===== src/rtl/bin2bcd_conv_pkg.sv =====
// Shared definitions for the binary-to-BCD converter: FSM states, BCD constants
// and the scratch-register sizing helper.
package bin2bcd_conv_pkg;

  localparam int BCD_W = 4;
  localparam logic [BCD_W-1:0] BCD_BLANK = 4'hF;

  typedef enum logic [1:0] {
    IDLE = 2'd0,
    CONV = 2'd1,
    FIN  = 2'd2
  } state_t;

  // ceil(bits * log10(2)) in integer arithmetic; bits*log10(2) is never an
  // exact integer for bits > 0, so the rounded constant is safe.
  function automatic int scratch_digits(input int bits);
    return (bits * 30103 + 99999) / 100000;
  endfunction

endpackage


===== src/rtl/bin2bcd_conv_bcd_add3.sv =====
// Per-digit correction for double-dabble: a digit of 5 or more gets +3 so the
// following left shift carries correctly into the next decimal digit.
module bcd_add3
  import bin2bcd_conv_pkg::*;
(
  input  logic [BCD_W-1:0] din,
  output logic [BCD_W-1:0] dout
);

  assign dout = (din >= 4'd5) ? din + 4'd3 : din;

endmodule


===== src/rtl/bin2bcd_conv.sv =====
// Sequential binary-to-BCD converter (shift-and-add-3, one bit per CE cycle).
// Define BIN2BCD_LEADING_BLANK_EN to replace leading zero digits with BCD_BLANK.
module bin2bcd_conv
  import bin2bcd_conv_pkg::*;
#(
  parameter int BITS_NUM   = 14,
  parameter int DIGITS_NUM = 4
) (
  input  logic                        CLK,
  input  logic                        CLR,
  input  logic                        CE,
  input  logic                        START,
  input  logic [BITS_NUM-1:0]         IN,
  output logic                        BUSY,
  output logic                        DONE,
  output logic [BCD_W*DIGITS_NUM-1:0] Q,
  output logic                        OVF
);

  localparam int SCR  = scratch_digits(BITS_NUM);
  localparam int PW   = (SCR > DIGITS_NUM) ? SCR : DIGITS_NUM;
  localparam int CW   = $clog2(BITS_NUM + 1);
  localparam logic [CW-1:0] LAST = CW'(BITS_NUM - 1);

  state_t                    state;
  logic [BITS_NUM-1:0]       bin;
  logic [BCD_W*SCR-1:0]      scr;
  logic [BCD_W*SCR-1:0]      adj;
  logic [BCD_W*SCR-1:0]      scr_next;
  logic [CW-1:0]             cnt;
  logic [BCD_W*PW-1:0]       padded;
  logic [BCD_W*DIGITS_NUM-1:0] q_next;
  logic                      ovf_next;

  genvar gi;
  generate
    for (gi = 0; gi < SCR; gi++) begin : g_add3
      bcd_add3 u_add3 (
        .din  (scr[BCD_W*gi +: BCD_W]),
        .dout (adj[BCD_W*gi +: BCD_W])
      );
    end
  endgenerate

  assign scr_next = {adj[BCD_W*SCR-2:0], bin[BITS_NUM-1]};

  // Result formatting works on the value after the final shift, so Q is
  // registered on the same edge that completes the conversion.
  always_comb begin
    padded = '0;
    padded[BCD_W*SCR-1:0] = scr_next;
    ovf_next = 1'b0;
    for (int i = DIGITS_NUM; i < PW; i++) begin
      ovf_next = ovf_next | (padded[BCD_W*i +: BCD_W] != 4'd0);
    end
    q_next = '0;
    for (int i = 0; i < DIGITS_NUM; i++) begin
      q_next[BCD_W*i +: BCD_W] = ovf_next ? 4'd9 : padded[BCD_W*i +: BCD_W];
    end
`ifdef BIN2BCD_LEADING_BLANK_EN
    begin : blank
      logic lead;
      lead = 1'b1;
      for (int i = DIGITS_NUM - 1; i >= 1; i--) begin
        if (lead && (q_next[BCD_W*i +: BCD_W] == 4'd0)) begin
          q_next[BCD_W*i +: BCD_W] = BCD_BLANK;
        end else begin
          lead = 1'b0;
        end
      end
    end
`endif
  end

  always_ff @(posedge CLK or posedge CLR) begin
    if (CLR) begin
      state <= IDLE;
      bin   <= '0;
      scr   <= '0;
      cnt   <= '0;
      Q     <= '0;
      OVF   <= 1'b0;
      DONE  <= 1'b0;
      BUSY  <= 1'b0;
    end else if (CE) begin
      DONE <= 1'b0;
      case (state)
        IDLE: begin
          if (START) begin
            bin   <= IN;
            scr   <= '0;
            cnt   <= '0;
            BUSY  <= 1'b1;
            state <= CONV;
          end
        end
        CONV: begin
          bin <= bin << 1;
          scr <= scr_next;
          cnt <= cnt + 1'b1;
          if (cnt == LAST) begin
            Q     <= q_next;
            OVF   <= ovf_next;
            DONE  <= 1'b1;
            state <= FIN;
          end
        end
        FIN: begin
          BUSY  <= 1'b0;
          state <= IDLE;
        end
        default: begin
          BUSY  <= 1'b0;
          state <= IDLE;
        end
      endcase
    end
  end

endmodule


===== config.mk =====
export PLATFORM = asap7
export DESIGN_NAME = bin2bcd_conv
export DESIGN_NICKNAME = d
export VERILOG_FILES = /design/src/rtl/bin2bcd_conv_pkg.sv /design/src/rtl/bin2bcd_conv_bcd_add3.sv /design/src/rtl/bin2bcd_conv.sv
export SDC_FILE = /design/constraint.sdc
export NUM_CORES = 1
export LEC_CHECK = 0
export CAP_MARGIN = 20
export CELL_PAD_IN_SITES_DETAIL_PLACEMENT = 1
export CELL_PAD_IN_SITES_GLOBAL_PLACEMENT = 1
export CORE_MARGIN = 0.75
export CORE_UTILIZATION = 55
export CORNER = BC
export DETAILED_ROUTE_END_ITERATION = 12
export DONT_BUFFER_PORTS = 1
export MAX_ROUTING_LAYER = M5
export PLACE_DENSITY_LB_ADDON = 0.1
export SYNTH_ARGS = -nofsm -noshare
export SYNTH_HDL_FRONTEND = slang
export SYNTH_SLANG_ARGS = --single-unit

===== constraint.sdc =====
# times in ps, capacitances in fF
create_clock -name CLK -period 380 [get_ports CLK]
set_input_delay 19 -clock CLK [delete_from_list [all_inputs] [get_ports CLK]]
set_output_delay 19 -clock CLK [all_outputs]
set_load 1 [all_outputs]

# --- Yosys cells after proc, flatten, opt, wreduce, memory -nomap -nowiden ---
# Index checks and enable logic that the tools add are counted.
# W data, S select, Z words.
classes:
  addsub: 6
  eq_ne: 4
  bitwise: 1
  magnitude_cmp: 5
  n_reduce_logical: 7
  n_mux: 22
ops:
  columns: ["cell", "n"]
  rows:
  - ["$pmux W20 S2", 1]
  - ["$mux W4", 9]
  - ["$pmux W14 S2", 1]
  - ["$ge A4 B3 Y1 const B", 5]
  - ["$mux W20", 1]
  - ["$add A4 B2 Y4 const B", 4]
  - ["$mux W14", 1]
  - ["$reduce_and A3 Y1", 4]
  - ["$pmux W4 S2", 1]
  - ["$add A4 B1 Y4 const B", 1]
  - ["$eq A4 B4 Y1 const B", 1]
  - ["$mux W2", 2]
  - ["$ne A2 B2 Y1 const B", 2]
  - ["$pmux W2 S2", 1]
  - ["$reduce_bool A4 Y1", 1]
  - ["$add A3 B2 Y3 const B", 1]
  - ["$mux W1", 3]
  - ["$mux W3", 1]
  - ["$eq A2 B1 Y1 const B", 1]
  - ["$logic_not A2 Y1", 1]
  - ["$pmux W1 S2", 1]
  - ["$reduce_bool A2 Y1", 1]
  - ["$not A1 Y1", 1]
totals:
  reg_bits: 59
  out_inout_bits: 19

# --- Logic depth before layout (Yosys ltp) ---
depth:
  word_depth: 4
  mapped_depth: 7
  depth_no_buf: 4

# --- Modules after synthesis ---
# From an unflattened synthesis, not the netlist that was laid out.
hier_totals:
  cells_unflattened: 328
  area_unflattened_um2: 45.883
modules_own_cells:
  columns: ["mod", "seq_area_each_um2", "cells_per_inst", "area_per_inst_um2", "instances"]
  rows:
  - ["bin2bcd_conv", 22.366, 263, 39.468, 1]
  - ["bcd_add3", 0.000, 13, 1.283, 5]

# --- Worst setup path before layout ---
# Ideal clock, no wire load.
synth_timing:
  kind: "register to register"
  startpoint: "register state[1]"
  endpoint: "register Q[10]"
  t_arrival_ps: 169.3
  path_stages_with_launch: 7
  synth_period_minus_slack_ps: 184.8
  n_path_buf: 2
  path_slack_ps: 195.2
  setup_time_ps: 15.5
  path_cell_list: "DFFASRHQNx1 > INVx1 > OR5x1 > BUFx6f > BUFx12f > AO21x1 > OAI22x1"
synth_between:
  elab_chain_len: 2
synth_lines:
  columns: ["item", "line", "source"]
  rows:
  - ["from (decl)", "bin2bcd_conv.sv:25", "state_t state;"]
  - ["from (signal assigned)", "bin2bcd_conv.sv:77", "state <= IDLE;"]
  - ["from (signal assigned)", "bin2bcd_conv.sv:94", "state <= CONV;"]
  - ["from (signal assigned)", "bin2bcd_conv.sv:105", "state <= FIN;"]
  - ["$eq A2 B1 Y1", "bin2bcd_conv.sv:87", "case (state)"]
  - ["$reduce_and A3 Y1 (no line)", null, null]
  - ["to (signal assigned)", "bin2bcd_conv.sv:102", "Q <= q_next;"]
  - ["to (decl)", "bin2bcd_conv.sv:16", "output logic [BCD_W*DIGITS_NUM-1:0] Q,"]
# No other way between the ends.
# A chain may end at the register's enable or synchronous reset.

# --- Worst setup path in the final report ---
layout_timing:
  startpoint: "register state[0]"
  endpoint: "register Q[3]"
# Same word-level chain as after synthesis.

==> run metrics <==
Slew Viols, Final 0; Final Skew 3.52 ps; post-synthesis simple-gate area fraction 0.126; most used routing layer M2; Cells after Synth 323; IO Pins 37; final worst-path cycle share 0.664; number of nets in the layout 422; Max-Slew Margin vs Limit 0.578; Top FF cell, synth DFFASRHQNx1; Worst R2R Start state[0]; Rows 33; Logic pwr share 0.389; Core Box Area 81.8 sq um; Num CTS Buffers 9; fmax 3.96 GHz; worst setup margin 128 ps; # resized after CTS 0; WHS -2.00 ps; Syn Std Cell Area 46.5 sq um; drt via density 7.08; CP startpoint kind flop; final core occ 0.652; Clock H-tree levels 3; CP max stage cell DFFASRHQNx1; syn_area_per_cell 0.144 sq um; most frequent cells in the layout 59 x DFFASRHQNx1, 59 x TIEHIx1, 59 x INVx1; cell taking the most area after synthesis DFFASRHQNx1; DP Wirelength 621 um; setup violators final 0; Vias 3,363; Antenna Nets Post-Route 0; Buffers & Inverters on Critical Path 1; non-filler cells, final 475; Clock Root Buffer BUFx2; grt M4 use 0.0267; run status finished with violations; DRC violation count after routing 0; DP Cell Count 429; Yosys warning count 1; RSZ-0062 raised after global routing false; xor/xnor share of the synthesized area 0.0138; R2R Path End Q[3]; clock share of power 0.191; vias in the first global route 3,242; Routability Congestion 0.611; Hold Fails Final Rpt 2; n_diodes 0; worst r2r path cells 4; First-pass DRT Iterations 4; Adder-Cell Fraction of Synth Area 0; post-route minimum period 252 ps; Sw Ratio 0.408; GR Util M3 0.235; Worst Max-Slew Pin Slew 135 ps; drt total wl 993 um; # hold bufs at CTS 29; max_cap viols 0; clk buf depth 2; Max Fanout on Critical Path 21; Synth Register Bits 59; Top delay family on crit path flip-flops; Internal 0.561 mW; total power 0.947 mW; internal reg-to-reg setup slack 128 ps; PD cells 17,800 nW/um^2; sequential share of power 0.420; 1st-iter DRT viols 92; largest net degree at the start of global routing 60; DP Area 49.5 sq um; Synth cell types 29; failing checks negative hold slack; Die X 10.7 um; Switch Pwr 0.386 mW; Arrival @ worst endpoint 282 ps; die area 114 sq um; Layout area overhead 14.8%; crit-path cells INVx1, AND5x1, OA211x2, AOI22x1; critical path's largest stage delay 89 ps; Die H 10.7 um; Fin Setup TNS 0 ps; FFs w/ async S/R, synth 1.00; Critical Path RT 410 ps; Yosys top cell area share 0.481; dominant cells by area after synthesis DFFASRHQNx1 48%, INVx1 5.6%, OA211x2 5.5%; CTS tree done; global-route wire length before repair 1600 um; Compound-Gate Fraction of Synth Area 0.282; # port buffers 0; Skew-Pair Late Insertion Delay 44 ps; DR WL/cell 2.09 um; Max VDD drop 3900 uV; design area 53.3 sq um; Setup Fix Bufs, Post-CTS 0; Lkg Pwr 24.8 nW; register area share after synthesis 0.481; M2 usage 0.260; fraction of layout cells with a size suffix above 1 0.235; beginning of the critical path state[0]; post-place setup slack 132 ps; CP Class flop to flop; Tightest Hold Check Type input pin to asynchronous set/reset pin; global route overflow 0; clock-pin slew on the worst setup and hold paths 21 ps; Worst setup EP type flop; Clock Sinks 59; initial core utilization 0.568; largest family of logic cells by synthesized area compound AO/OA/AOI/OAI gates; Total GRT Usage 0.147
==> power groups by stage <==
| stage | Combinational (mW) | Clock [mW] | Sequential [mW] |
|---|---|---|---|
| 3_3_place_gp | 0.350 | 0 | 0.401 |
| 6_report | 0.369 | 0.181 | 0.397 |
| 4_1_cts | 0.367 | 0.183 | 0.396 |
| 5_1_grt | 0.387 | 0.190 | 0.404 |
| 2_1_floorplan | 0.355 | 0 | 0.370 |
| 3_5_place_dp | 0.358 | 0 | 0.403 |
==> worst max-delay path by stage <==
stage,to,slack [ps],depth (start not counted)
2_1_floorplan,Q[10],195,6
3_3_place_gp,Q[15],135,4
3_5_place_dp,Q[3],132,4
4_1_cts,Q[3],130,4
5_1_grt,Q[3],119,4
6_report,Q[3],128,4
==> logic make-up after synthesis <==
group,count (synthesis)
other,1
DFF,59
AOI/OAI and AO/OA,117
xor gates and xnor gates,4
and+or+nand+nor,62
buffers and inverters,80
==> area by class of cell <==
class / instances / area, sq um
tap: 66 / 1.92
fill: 621 / 28.5
timing repair buffer: 33 / 2.60
tie: 59 / 2.58
clock buffer: 16 / 1.69
multi-input combinational: 183 / 19.6
sequential: 59 / 22.4
inverter: 59 / 2.58
==> synthesized netlist by cell type (6+ instances only) <==
master / n
DFFASRHQNx1: 59
INVx1: 59
AO21x1: 27
OA211x2: 22
OR3x1: 20
BUFx2: 18
AO32x1: 17
AOI21x1: 17
NAND2x1: 14
OAI21x1: 12
OA21x2: 9
AND2x2: 8
OAI22x1: 6
==> layer usage <==
metal | vias to the layer above | routed length (um)
M7 | - | 0
M6 | 0 | 0
M5 | 0 | 19
M4 | 24 | 111
M3 | 232 | 522
M2 | 1886 | 339
M1 | 1221 | -
==> registers in the layout, indices dropped and copies added (netlist names) <==
signal and cells:
scr 20, Q 16, bin 14, cnt 4
state 2, BUSY 1, DONE 1, OVF 1
(Power assumes the default switching activity.)
